`config.mk`:
```
export PLATFORM = asap7
export DESIGN_NAME = parametric_demux_bank
export DESIGN_NICKNAME = d
export VERILOG_FILES = /design/src/rtl/parametric_demux_bank_pkg.sv /design/src/rtl/parametric_demux_bank_demux_decoder.sv /design/src/rtl/parametric_demux_bank.sv
export SDC_FILE = /design/constraint.sdc
export NUM_CORES = 1
export LEC_CHECK = 0
export ABC_AREA = 0
export CAP_MARGIN = 20
export CORE_UTILIZATION = 30
export CORNER = BC
export DETAILED_ROUTE_END_ITERATION = 16
export DONT_BUFFER_PORTS = 1
export GPL_TIMING_DRIVEN = 0
export PLACE_DENSITY = 0.55
export SYNTH_ARGS = -nofsm -noshare
export SYNTH_HDL_FRONTEND = slang
export SYNTH_SLANG_ARGS = --single-unit
```
`constraint.sdc`:
```
# times in ps, capacitances in fF
create_clock -name clk -period 200 [get_ports clk]
set_input_delay 40 -clock clk [delete_from_list [all_inputs] [get_ports clk]]
set_output_delay 40 -clock clk [all_outputs]
set_load 0.5 [all_outputs]
```
`src/rtl/parametric_demux_bank_pkg.sv`:
```
// parametric_demux_bank_pkg: shared FSM state type for the demux bank
package parametric_demux_bank_pkg;
  typedef enum logic {IDLE, CLEAR} state_t;
endpackage

```
`src/rtl/parametric_demux_bank_demux_decoder.sv`:
```
// demux_decoder: word index to one-hot write enables plus out-of-range flag
module demux_decoder #(
  parameter int mem_depth = 16,
  parameter int aw = $clog2(mem_depth)
) (
  input  logic [aw-1:0]        addr,
  output logic [mem_depth-1:0] onehot,
  output logic                 out_of_range
);
  localparam logic [aw:0] depth_v = (aw+1)'(mem_depth);
  always_comb begin
    onehot = '0;
    for (int i = 0; i < mem_depth; i++) onehot[i] = addr == aw'(i);
  end
  assign out_of_range = {1'b0, addr} >= depth_v;
endmodule

```
`src/rtl/parametric_demux_bank.sv`:
```
// parametric_demux_bank: addressed single-word writes scattered into a packed register bank
module parametric_demux_bank
  import parametric_demux_bank_pkg::*;
#(
  parameter int mem_width = 16,
  parameter int mem_depth = 16
) (
  input  logic                           clk,
  input  logic                           rst_n,
  input  logic                           wr_valid,
  output logic                           wr_ready,
  input  logic [$clog2(mem_depth)-1:0]   wr_addr,
  input  logic [mem_width-1:0]           wr_data,
  input  logic                           clear_req,
  output logic                           clear_busy,
  output logic                           wr_err,
  output logic [mem_depth-1:0]           valid_out,
  output logic [mem_width*mem_depth-1:0] data_out
);
  localparam int aw = $clog2(mem_depth);
  state_t state, state_nx;
  logic [aw-1:0] idx;
  logic [mem_depth-1:0] wr_hot, wen, clr;
  logic wr_oor, accept, last;
  logic [mem_depth-1:0][mem_width-1:0] bank;
  demux_decoder #(.mem_depth(mem_depth)) u_dec (.addr(wr_addr), .onehot(wr_hot), .out_of_range(wr_oor));
  assign wr_ready   = state == IDLE && !clear_req;
  assign accept     = wr_valid && wr_ready;
  assign clear_busy = state == CLEAR;
  assign last       = idx == aw'(mem_depth - 1);
  assign wen        = accept ? wr_hot : '0;
  assign clr        = clear_busy ? mem_depth'(1) << idx : '0;
  assign data_out   = bank;
  always_comb begin
    state_nx = state;
    if (state == IDLE && clear_req) state_nx = CLEAR;
    if (state == CLEAR && last) state_nx = IDLE;
  end
  // the clear walk and writes never coincide: writes are only accepted in IDLE
  always_ff @(posedge clk or negedge rst_n)
    if (!rst_n) begin
      state     <= IDLE;
      idx       <= '0;
      wr_err    <= 1'b0;
      valid_out <= '0;
      bank      <= '0;
    end else begin
      state     <= state_nx;
      idx       <= clear_busy && !last ? idx + 1'b1 : '0;
      wr_err    <= accept && wr_oor;
      valid_out <= (valid_out | wen) & ~clr;
      for (int i = 0; i < mem_depth; i++)
        if (clr[i]) bank[i] <= '0;
        else if (wen[i]) bank[i] <= wr_data;
    end
endmodule

```
==> Flow_metrics.wiki, run 1 <==
{| class="wikitable"
! Metric !! Value
|-
| Outcome || finished, final reports clean
|-
| Post-route DRC violation count || 0
|-
| Combined flip-flop and latch cell area || 105 um2
|-
| Clock slew at reported path FFs || 16 ps
|-
| Starting Density || 0.302
|-
| Critical path capture point type || register
|-
| Area grow syn2layout || 18.6%
|-
| Unrepaired setup endpoints after global routing || true
|-
| Area of the multi-input gates || approximately 43 um2
|-
| Part of the power in registers || 0.378
|-
| Row Count || just under 90
|-
| Class of the most critical hold timing path || in2async
|-
| Clock network power share || 0.365
|-
| Tightest slew margin relative to the limit || 0.180
|-
| Detail Placement HPWL || approximately 3.5 mm
|-
| Clk sink count || around 280
|-
| Cell area after synthesis || roughly 170 um2
|-
| Count of input and output buffers || 0
|-
| Final max-slew violation count || 0
|-
| Overflow after GRT || 0
|-
| Total negative setup slack || 0 ps
|-
| Tightest Pin Transition || 262 ps
|-
| WL per Instance || 3.17 um
|-
| Post-synthesis cell count || between 900 and 1000
|-
| Via/cell ratio || between 7 and 8
|-
| Via count || around 11000
|-
| Ratio of final minimum period to clock period || 0.993
|-
| Number of detailed-route iterations in the first pass || 4
|-
| Largest net degree at the start of global routing || about 280
|-
| Clk Latency, worst-skew pair || 67 ps
|-
| Share of cells above drive strength 1 || 0.191
|-
| Power Density || ~21000 mW/mm2
|-
| Number of nets in the layout || approximately 1400
|-
| Lkg Pwr || between 80 and 90 nW
|-
| Die boundary width || approximately 26 um
|-
| Number of setup violations in the final report || 0
|-
| Aggregate routed wire length || 4.84 mm
|-
| Required arrival time at the worst endpoint || approximately 260 ps
|-
| Most common cell after layout, fill and taps aside || INVx1
|-
| WL M3 || 2.15 mm
|-
| Antenna fix cells || 0
|-
| Final core utilization || 0.358
|-
| M4 layer wire length in the routed design || between 800 and 900 um
|-
| Global-route total usage across every layer || 0.0861
|-
| Mean Syn Cell Area || between 0.15 and 0.2 um2
|-
| PnR Total Power || about 0.0042 W
|-
| I/O pin total || around 300
|-
| Number of clock buffers inserted by TritonCTS || 17
|-
| Switching power || between 0.001 and 0.0015 W
|-
| Number of H-tree levels || 1
|-
| Worst Setup Path Type || reg2reg
|-
| Worst IR Drop VDD || about 0.0064 V
|-
| Floorplan core area || around 550 um2
|-
| Comb power frac || 0.257
|-
| Data arrival time at the worst-slack endpoint || 256 ps
|-
| Antenna viol nets, final || 0
|-
| Filler Cells Inserted || roughly 2500
|-
| M2 layer wirelength in the final routing || about 1.7 mm
|-
| Internal power || roughly 0.0027 W
|-
| Fraction of power spent switching nets || 0.351
|-
| Number of different library cells in the post-synthesis netlist || 31
|-
| Die Span Y || 25.6 um
|-
| Cell chosen for the clock root || BUFx8
|-
| TritonCTS clock tree || done
|-
| Max Cap Violations || 0
|-
| First-pass GRT wire length || 6.67 mm
|-
| Number of endpoints with negative hold slack in the final report || 0
|-
| Via count of the first global-routing pass || around 9500
|-
| Post-layout min period || just under 200 ps
|-
| Startpoint Class || register
|-
| YS warnings || 1
|-
| #FFs+latches synth || 277
|-
| Clock Path Buffers || 3
|-
| Crit-path max FO || 10
|-
| Detailed router's first-iteration violation count || approximately 200
|-
| Highest attainable clock frequency || approximately 5.0 GHz
|-
| Most frequent cells in the layout || 282 x INVx1, 277 x DFFASRHQNx1, 277 x TIEHIx1, 147 x AO22x1, 71 x BUFx2
|-
| Die Area || about 650 um2
|-
| Proportion of synthesized chip area in sequential cells || 0.629
|-
| Setup clock skew after layout || around 8.3 ps
|-
| Final Wtd Congestion || 0.583
|}
-- synthesized netlist by cell type (all sizes together) --
cell type,count,share of area
TIELO,1,0.00026
TIEHI,1,0.00026
NAND2,5,0.0026
OR3,9,0.0048
AND2,7,0.0037
OR2,3,0.0016
AND4,2,0.0013
OR5,5,0.0035
AOI21,1,0.00070
AND5,2,0.0024
OA21,18,0.011
BUF,66,0.039
DFFASRHQN,277,0.63
AO32,65,0.045
AO21,12,0.0063
XNOR2,1,0.00096
NOR2,17,0.010
AND3,2,0.0017
OR4,8,0.0049
XOR2,1,0.00096
INV,283,0.075
AO22,192,0.15
-- critical path, cell delays in order, from the launching register on --
cell and delay, ps:
DFFASRHQNx1 44, BUFx6f 18, OR2x2 18, BUFx6f 15, OR4x1 33, OA21x2 18, BUFx3 18, AO22x1 22
-- cells by family after synthesis --
logic type	synth area share
flip-flops	0.629
XOR/XNOR	0.00192
AO/OA/AOI/OAI	0.218
buffers and inverters	0.113
other	0.000524
AND/OR/NAND/NOR	0.0369
-- repair_timing --
action	in CTS	in global routing
gates cloned	2	0
resized for setup	24	3
hold buffers	39	3
endpoints found under the hold margin	387	95
setup buffers	12	14
pin swaps	3	6
endpoints found under the setup margin	195	81
-- worst paths after layout --
path                          startpoint             to  slack (ps)  cells past startpoint
max in group asynchronous          rst_n  data_out[121]         108                      3
min in group clk              wr_data[4]   data_out[68]           4                      2
setup / recovery              clear_busy  data_out[231]           1                      7
hold / removal                     rst_n  data_out[227]           3                      3
hold reg to reg            data_out[127]  data_out[127]          47                      2
setup reg to reg              clear_busy  data_out[231]           1                      7
-- cell type report --
cell class / count / area share
clock inverter: 10 / 0.00427
clock buffer: 18 / 0.0265
buffer: 65 / 0.0341
tap: 174 / 0.0256
multi-input combinational: 350 / 0.220
timing repair inverter: 1 / 0.000295
inverter: 283 / 0.0628
sequential: 277 / 0.530
tie: 278 / 0.0614
timing repair buffer: 71 / 0.0348
-- sequential cells by signal, indices dropped and copies added, names as in the netlist --
signal	cells
clear_busy	1
data_out	256
idx	4
valid_out	16
-- power by group through the flow --
stage / Combinational (W) / Sequential, W / Clock (W)
2_1_floorplan: 0.000753 / 0.00162 / 0
3_3_place_gp: 0.000915 / 0.00163 / 0
3_5_place_dp: 0.000920 / 0.00163 / 0
4_1_cts: 0.00100 / 0.00159 / 0.00156
5_1_grt: 0.00114 / 0.00160 / 0.00162
6_report: 0.00108 / 0.00159 / 0.00154
-- stage by stage --
| stage | hold WS, ps | instances | setup WS, ps | cell area (um2) |
|---|---|---|---|---|
| final | 2.72 | 1527 | 1.43 | 198 |
| after global placement | 34.2 | 1428 | -11.8 | 184 |
| after CTS | -35.7 | 1508 | -1.45 | 195 |
| after detailed placement | 34.1 | 1428 | -12.7 | 184 |
| after global routing | 0.142 | 1527 | -1.82 | 198 |
| after floorplan | 23.1 | 1254 | 12.4 | 179 |
-- metal layers --
metal,share of wire,vias up,global-route usage
M1,-,3706,-
M2,0.35,6526,0.188
M3,0.44,953,0.162
M4,0.17,166,0.0568
M5,0.044,2,0.0182
M6,0,0,0
M7,0,-,0
Note: power is estimated with default switching activity, not from simulation.
==> run 2: changes to the inputs <==
==> constraint.sdc (replaced) <==
# times in ps, capacitances in fF
create_clock -name clk -period 200 [get_ports clk]
set_input_delay 30 -clock clk [delete_from_list [all_inputs] [get_ports clk]]
set_output_delay 30 -clock clk [all_outputs]
set_load 0.5 [all_outputs]
==> run 2 against run 1 <==
The run now ends with hold timing, setup timing unresolved. Clock skew shrank 0.17 ps. Combinational power is essentially flat. Sequential share of layout area shrank 0.58 points. First-iteration DRC count grew 4.1%. Hold slack lost 2.7 ps. Core utilization grew 0.40 points. Critical path type unchanged.
==> Flow_metrics.wiki, run 2 (synthesis gave the netlist of run 1 again) <==
{| class="wikitable"
! Metric !! Value
|-
| Outcome || complete, but fails checks (was finished, final reports clean)
|-
| Violated checks || hold timing, setup timing
|-
| Largest net degree at the start of global routing || 278 (unchanged)
|-
| Area of the multi-input gates || 43.4 um2 (was 43.5 um2)
|-
| Via count || 11500 (was 11400)
|-
| Die Span Y || 25.6 um (unchanged)
|-
| Placed standard-cell area || 184 um2 (unchanged)
|-
| Worst Setup Path Type || reg2reg (unchanged)
|-
| Filler Cells Inserted || 2541 (was 2545)
|-
| Via/cell ratio || 7.39 (was 7.43)
|-
| Slowest cell on crit path || DFFASRHQNx1 (unchanged)
|-
| Number of detailed-route iterations in the first pass || 4 (unchanged)
|-
| Detail Placement HPWL || 3.45 mm (unchanged)
|-
| Post-route DRC violation count || 0 (unchanged)
|-
| First-pass GRT wire length || 6.77 mm (was 6.67 mm)
|-
| Startpoint Class || register (unchanged)
|-
| I/O pin total || 299 (unchanged)
|-
| Clock slew at reported path FFs || 19 ps (was 16 ps)
|-
| Cell chosen for the clock root || BUFx8 (unchanged)
|-
| TritonCTS clock tree || done (unchanged)
|-
| Area grow syn2layout || 19.9% (was 18.6%)
|-
| Clock Path Buffers || 3 (unchanged)
|-
| Max reg flops || 256 (unchanged)
|-
| Count of input and output buffers || 0 (unchanged)
|-
| Ratio of final minimum period to clock period || 1.00 (was 0.993)
|-
| Combined flip-flop and latch cell area || 105 um2 (unchanged)
|-
| M2 layer wirelength in the final routing || 1.68 mm (was 1.67 mm)
|-
| Number of setup violations in the final report || 6 (was 0)
|-
| Die boundary width || 25.6 um (unchanged)
|-
| Clk Latency, worst-skew pair || 67 ps (about the same)
|-
| Via count of the first global-routing pass || 9692 (was 9451)
|-
| Number of clock buffers inserted by TritonCTS || 17 (unchanged)
|-
| Final max-slew violation count || 0 (unchanged)
|-
| Worst slack after detailed placement || -12.7 ps (unchanged)
|-
| Detailed router's first-iteration violation count || 203 (was 195)
|-
| Lkg Pwr || 86.5 nW (was 84.9 nW)
|-
| Comb power frac || 0.257 (about the same)
|-
| Part of the power in registers || 0.377 (was 0.378)
|-
| Tightest Pin Transition || 297 ps (was 262 ps)
|-
| Critical path capture point type || register (unchanged)
|-
| WL M3 || 2.18 mm (was 2.15 mm)
|-
| Worst IR Drop VDD || 0.00613 V (was 0.00642 V)
|-
| Tightest slew margin relative to the limit || 0.0724 (was 0.180)
|-
| Kind of cell with the highest combined delay on the critical path || buffers and inverters (unchanged)
|-
| Highest attainable clock frequency || 4.98 GHz (was 5.04 GHz)
|-
| Crit-path max FO || 10 (unchanged)
|-
| M4 layer wire length in the routed design || 804 um (unchanged)
|-
| Final hold slack || -0.0304 ps (was 2.72 ps)
|-
| Required arrival time at the worst endpoint || 259 ps (was 258 ps)
|-
| Floorplan core area || 553 um2 (unchanged)
|-
| Global-route total usage across every layer || 0.0871 (was 0.0861)
|-
| Starting Density || 0.302 (unchanged)
|-
| Data arrival time at the worst-slack endpoint || 260 ps (was 256 ps)
|-
| Max Cap Violations || 0 (unchanged)
|-
| Biggest cell delay along the critical path || 47 ps (was 44 ps)
|-
| Antenna fix cells || 0 (unchanged)
|-
| Class of the most critical hold timing path || in2reg (was in2async)
|-
| Setup clock skew after layout || 8.15 ps (was 8.32 ps)
|-
| Share of cells above drive strength 1 || 0.208 (was 0.191)
|-
| Die Area || 655 um2 (unchanged)
|-
| Final worst-path setup slack || -0.865 ps (was 1.43 ps)
|-
| Critical Path Most Common Cell || BUFx6f (unchanged)
|-
| Final instance area || 200 um2 (was 198 um2)
|-
| Final Wtd Congestion || 0.583 (unchanged)
|-
| Number of endpoints with negative hold slack in the final report || 1 (was 0)
|-
| WL per Instance || 3.13 um (was 3.17 um)
|-
| Unrepaired setup endpoints after global routing || false (was true)
|-
| Overflow after GRT || 0 (unchanged)
|-
| Number of H-tree levels || 1 (unchanged)
|-
| Switching power || 0.00149 W (was 0.00148 W)
|-
| Clock network power share || 0.365 (about the same)
|-
| Number of nets in the layout || 1397 (was 1368)
|-
| Post-layout min period || 201 ps (was 199 ps)
|-
| Antenna viol nets, final || 0 (unchanged)
|-
| Most common cell after layout, fill and taps aside || INVx1 (unchanged)
|-
| Cells traversed along the worst timing path || BUFx6f -> INVx5 -> OR4x1 -> BUFx6f -> OA21x2 -> BUFx6f -> AO22x2 (was BUFx6f -> OR2x2 -> BUFx6f -> OR4x1 -> OA21x2 -> BUFx3 -> AO22x1)
|-
| Most frequent cells in the layout || 282 x INVx1, 277 x DFFASRHQNx1, 277 x TIEHIx1, 147 x AO22x1, 99 x BUFx2 (was 282 x INVx1, 277 x DFFASRHQNx1, 277 x TIEHIx1, 147 x AO22x1, 71 x BUFx2)
|-
| Internal power || 0.00273 W (about the same)
|-
| Row Count || 87 (unchanged)
|-
| Fraction of power spent switching nets || 0.352 (was 0.351)
|-
| Power Density || 21100 mW/mm2 (was 21300 mW/mm2)
|-
| Clk sink count || 277 (unchanged)
|-
| Buffers and inverters on the worst path || 4 (was 3)
|-
| Aggregate routed wire length || 4.87 mm (was 4.84 mm)
|}
[run 2: cell type report]
type,instances,area share
tie,278,0.0608
timing repair inverter,1,0.000291
sequential,277,0.525
clock inverter,10,0.00423
timing repair buffer,101,0.0463
clock buffer,18,0.0262
multi-input combinational,350,0.217
buffer,64,0.0330
tap,174,0.0254
inverter,283,0.0621
[run 2: per-layer routing]
layer | global-route usage | share of wire | vias up
M1 | - | - | 3764
M2 | 0.190 | 0.34 | 6570
M3 | 0.166 | 0.45 | 978
M4 | 0.0563 | 0.16 | 176
M5 | 0.0178 | 0.044 | 4
M6 | 0 | 0 | 0
M7 | 0 | 0 | -
[run 2: repair_timing]
item                       CTS  global route
hold buffers                65             5
gates cloned                 2             0
setup endpoints to repair  195            43
hold endpoints to repair   532           140
pin swaps                    6             3
setup buffers               23             5
resized for setup           24             0
[run 2: worst reg2reg max path, stage by stage, from the launching register on]
cell	delay [ps]
DFFASRHQNx1	47
BUFx6f	17
INVx5	6
OR4x1	31
BUFx6f	21
OA21x2	33
BUFx6f	16
AO22x2	22
[run 2: worst paths after layout]
check | startpoint | to | slack [ps] | depth (start not counted)
worst max-delay path | clear_busy | data_out[121] | -0.9 | 7
worst min-delay path | wr_data[15] | data_out[15] | -0.03 | 3
worst max register to register | clear_busy | data_out[121] | -0.9 | 7
worst min register to register | data_out[127] | data_out[127] | 47 | 2
max in group asynchronous | rst_n | data_out[153] | 88 | 4
min in group asynchronous | rst_n | data_out[227] | 7 | 4
[run 2: through the flow]
step	setup TNS, ps	std cells	hold slack, ps	power [W]	util
global placement	-875	1428	24.2	0.00254	0.333
detailed placement	-926	1428	24.1	0.00255	0.333
floorplan	0	1254	13.1	0.00238	-
CTS	0	1544	-45.7	0.00420	0.359
finish	-2.52	1556	-0.0304	0.00422	0.362
global route	0	1556	0.0372	0.00436	0.362
[run 2: power by group through the flow]
stage / sequential [W] / combinational (W) / clock, W
floorplan: 0.00162 / 0.000753 / 0
global placement: 0.00163 / 0.000915 / 0
detailed placement: 0.00163 / 0.000920 / 0
CTS: 0.00159 / 0.00104 / 0.00156
global route: 0.00160 / 0.00115 / 0.00162
finish: 0.00159 / 0.00109 / 0.00154
==> run 3: changes to the inputs <==
--- a/config.mk
+++ b/config.mk
@@ -11,7 +11,6 @@
 export CORNER = BC
 export DETAILED_ROUTE_END_ITERATION = 16
 export DONT_BUFFER_PORTS = 1
-export GPL_TIMING_DRIVEN = 0
 export PLACE_DENSITY = 0.55
 export SYNTH_ARGS = -nofsm -noshare
 export SYNTH_HDL_FRONTEND = slang
==> run 3 against run 2 <==
The flow now finishes without violations. Total power fell by 3.2%. Final area is 4.4% lower. Cell count decreased by 5.7%. Clock skew fell by 1.3 ps. Via count decreased by 2.0%. Core utilization fell by 1.6 points.
==> Flow_metrics.wiki, run 3 (synthesis gave the netlist of run 1 again) <==
{| class="wikitable"
! Metric !! Value
|-
| Aggregate routed wire length || 4.76 mm (was 4.87 mm)
|-
| Max reg flops || 256 (unchanged)
|-
| M4 layer wire length in the routed design || 848 um (was 804 um)
|-
| Number of nets in the layout || 1312 (was 1397)
|-
| Total negative setup slack || 0 ps (was -2.52 ps)
|-
| Number of detailed-route iterations in the first pass || 4 (unchanged)
|-
| Part of the power in registers || 0.392 (was 0.377)
|-
| End of the worst register-to-register path || data_out[73] (was data_out[121])
|-
| Cells traversed along the worst timing path || BUFx6f -> INVx5 -> OR4x1 -> BUFx6f -> OA21x2 -> AO22x2 (was BUFx6f -> INVx5 -> OR4x1 -> BUFx6f -> OA21x2 -> BUFx6f -> AO22x2)
|-
| Clock Path Buffers || 3 (unchanged)
|-
| M2 layer wirelength in the final routing || 1.59 mm (was 1.68 mm)
|-
| Crit-path max FO || 16 (was 10)
|-
| Antenna fix cells || 0 (unchanged)
|-
| TritonCTS clock tree || done (unchanged)
|-
| Post-route DRC violation count || 0 (unchanged)
|-
| Final max-slew violation count || 0 (unchanged)
|-
| Number of H-tree levels || 1 (unchanged)
|-
| Outcome || finished, final reports clean (was complete, but fails checks)
|-
| Die boundary width || 25.6 um (unchanged)
|-
| Floorplan core area || 553 um2 (unchanged)
|-
| Placed standard-cell area || 180 um2 (was 184 um2)
|-
| Critical Path Most Common Cell || BUFx6f (unchanged)
|-
| Highest attainable clock frequency || 5.14 GHz (was 4.98 GHz)
|-
| Most common cell after layout, fill and taps aside || INVx1 (unchanged)
|-
| Most frequent cells in the layout || 282 x INVx1, 277 x DFFASRHQNx1, 277 x TIEHIx1, 147 x AO22x1, 65 x AO32x1 (was 282 x INVx1, 277 x DFFASRHQNx1, 277 x TIEHIx1, 147 x AO22x1, 99 x BUFx2)
|-
| I/O pin total || 299 (unchanged)
|-
| Clk Latency, worst-skew pair || 66 ps (was 67 ps)
|-
| Share of cells above drive strength 1 || 0.148 (was 0.208)
|-
| Worst Setup Path Type || reg2reg (unchanged)
|-
| Global-route total usage across every layer || 0.0844 (was 0.0871)
|-
| Die Area || 655 um2 (unchanged)
|-
| Clock slew at reported path FFs || 14 ps (was 19 ps)
|-
| Largest net degree at the start of global routing || 278 (unchanged)
|-
| Ratio of final minimum period to clock period || 0.972 (was 1.00)
|-
| Via count || 11300 (was 11500)
|-
| Tightest slew margin relative to the limit || 0.432 (was 0.0724)
|-
| Worst setup path startpoint || clear_busy (unchanged)
|-
| Fraction of power spent switching nets || 0.351 (was 0.352)
|-
| Unrepaired setup endpoints after global routing || false (unchanged)
|-
| Final instance area || 191 um2 (was 200 um2)
|-
| Critical path capture point type || register (unchanged)
|-
| Cell chosen for the clock root || BUFx8 (unchanged)
|-
| Lkg Pwr || 75.6 nW (was 86.5 nW)
|-
| WL per Instance || 3.24 um (was 3.13 um)
|-
| Starting Density || 0.302 (unchanged)
|-
| First-pass GRT wire length || 6.62 mm (was 6.77 mm)
|-
| Data arrival time at the worst-slack endpoint || 253 ps (was 260 ps)
|-
| Startpoint Class || register (unchanged)
|-
| Comb power frac || 0.233 (was 0.257)
|-
| Reg2reg setup slack || 6 ps (was -0.9 ps)
|-
| Antenna viol nets, final || 0 (unchanged)
|-
| Filler Cells Inserted || 2474 (was 2541)
|-
| Switching power || 0.00144 W (was 0.00149 W)
|-
| Clock network power share || 0.374 (was 0.365)
|-
| Die Span Y || 25.6 um (unchanged)
|-
| Biggest cell delay along the critical path || 43 ps (was 47 ps)
|-
| Setup clock skew after layout || 6.87 ps (was 8.15 ps)
|-
| Tightest Pin Transition || 182 ps (was 297 ps)
|-
| Worst IR Drop VDD || 0.00656 V (was 0.00613 V)
|-
| Number of clock buffers inserted by TritonCTS || 17 (unchanged)
|-
| Clk sink count || 277 (unchanged)
|-
| Number of endpoints with negative hold slack in the final report || 0 (was 1)
|-
| Required arrival time at the worst endpoint || 259 ps (about the same)
|-
| Final core utilization || 0.346 (was 0.362)
|-
| Row Count || 87 (unchanged)
|-
| End point of the critical path || data_out[73] (was data_out[121])
|-
| Internal power || 0.00265 W (was 0.00273 W)
|-
| Area grow syn2layout || 14.6% (was 19.9%)
|-
| Class of the most critical hold timing path || in2reg (unchanged)
|-
| Via count of the first global-routing pass || 9507 (was 9692)
|-
| Final Wtd Congestion || 0.575 (was 0.583)
|-
| WL M3 || 2.12 mm (was 2.18 mm)
|-
| Slowest cell on crit path || DFFASRHQNx1 (unchanged)
|-
| Power Density || 21400 mW/mm2 (was 21100 mW/mm2)
|-
| Final hold slack || 6.76 ps (was -0.0304 ps)
|-
| Detailed router's first-iteration violation count || 230 (was 203)
|-
| Max Cap Violations || 0 (unchanged)
|-
| Via/cell ratio || 7.67 (was 7.39)
|-
| Post-layout min period || 194 ps (was 201 ps)
|-
| Launch point of the worst reg-to-reg path || clear_busy (unchanged)
|-
| Number of setup violations in the final report || 0 (was 6)
|-
| Detail Placement HPWL || 3.31 mm (was 3.45 mm)
|-
| Count of input and output buffers || 0 (unchanged)
|-
| Register-to-Register Path Depth || 6 (was 7)
|-
| Overflow after GRT || 0 (unchanged)
|}
[run 3: cell count changes in the layout (fill, tap and decap cells not counted), sizes merged]
cell,previous run,this run
CKINVDC,0,1
BUF,183,103
INV,294,285
[run 3: how the worst min path moves through the flow]
stage	end	depth (start not counted)	from
floorplan	clear_busy	0	rst_n
global placement	data_out[212]	0	rst_n
detailed placement	data_out[47]	0	rst_n
CTS	data_out[47]	0	rst_n
global route	valid_out[0]	4	clear_req
finish	valid_out[0]	4	clear_req
[run 3: area by class of cell]
type,count,area (um2),share of cell area
flip-flops and latches,277,105,0.549
multi-input cells,350,43.1,0.225
inverters,283,12.4,0.0650
tie cells,278,12.2,0.0636
repair buffers,81,7.45,0.0389
clock buffers,22,5.58,0.0292
well taps,174,5.07,0.0265
clock inverters,3,0.510,0.00267
[run 3: power groups by stage]
stage / sequential, W / clock (W) / combinational [W]
final: 0.00160 / 0.00153 / 0.000954
after global routing: 0.00161 / 0.00161 / 0.00101
after CTS: 0.00161 / 0.00155 / 0.000888
after detailed placement: 0.00164 / 0 / 0.000817
after global placement: 0.00164 / 0 / 0.000812
after floorplan: 0.00162 / 0 / 0.000753
[run 3: metal layers]
| metal | part of all wire | track usage |
|---|---|---|
| M2 | 0.33 | 0.184 |
| M3 | 0.45 | 0.160 |
| M4 | 0.18 | 0.0565 |
| M5 | 0.041 | 0.0168 |
| M6 | 0 | 0 |
| M7 | 0.00084 | 0 |
[run 3: worst max-delay path: cells and delay by family (launching register included)]
family / cells / cell delay (ps)
AO/OA/AOI/OAI: 2 / 65
buffers and inverters: 3 / 41
flip-flops: 1 / 43
AND/OR/NAND/NOR: 1 / 25
[run 3: repair_timing]
action                                  4_1_cts  5_1_grt
resized for setup                             2        3
hold buffers                                 43        8
endpoints found under the hold margin       537      142
endpoints found under the setup margin       21       44
setup buffers                                 2        1
[run 3: metrics by stage]
step | power [W] | setup WS, ps | std cells
final | 0.00409 | 5.62 | 1468
after global routing | 0.00423 | 2.23 | 1468
after CTS | 0.00404 | 0.263 | 1457
after detailed placement | 0.00246 | 4.36 | 1387
after global placement | 0.00245 | 6.11 | 1387
after floorplan | 0.00238 | 12.4 | 1254
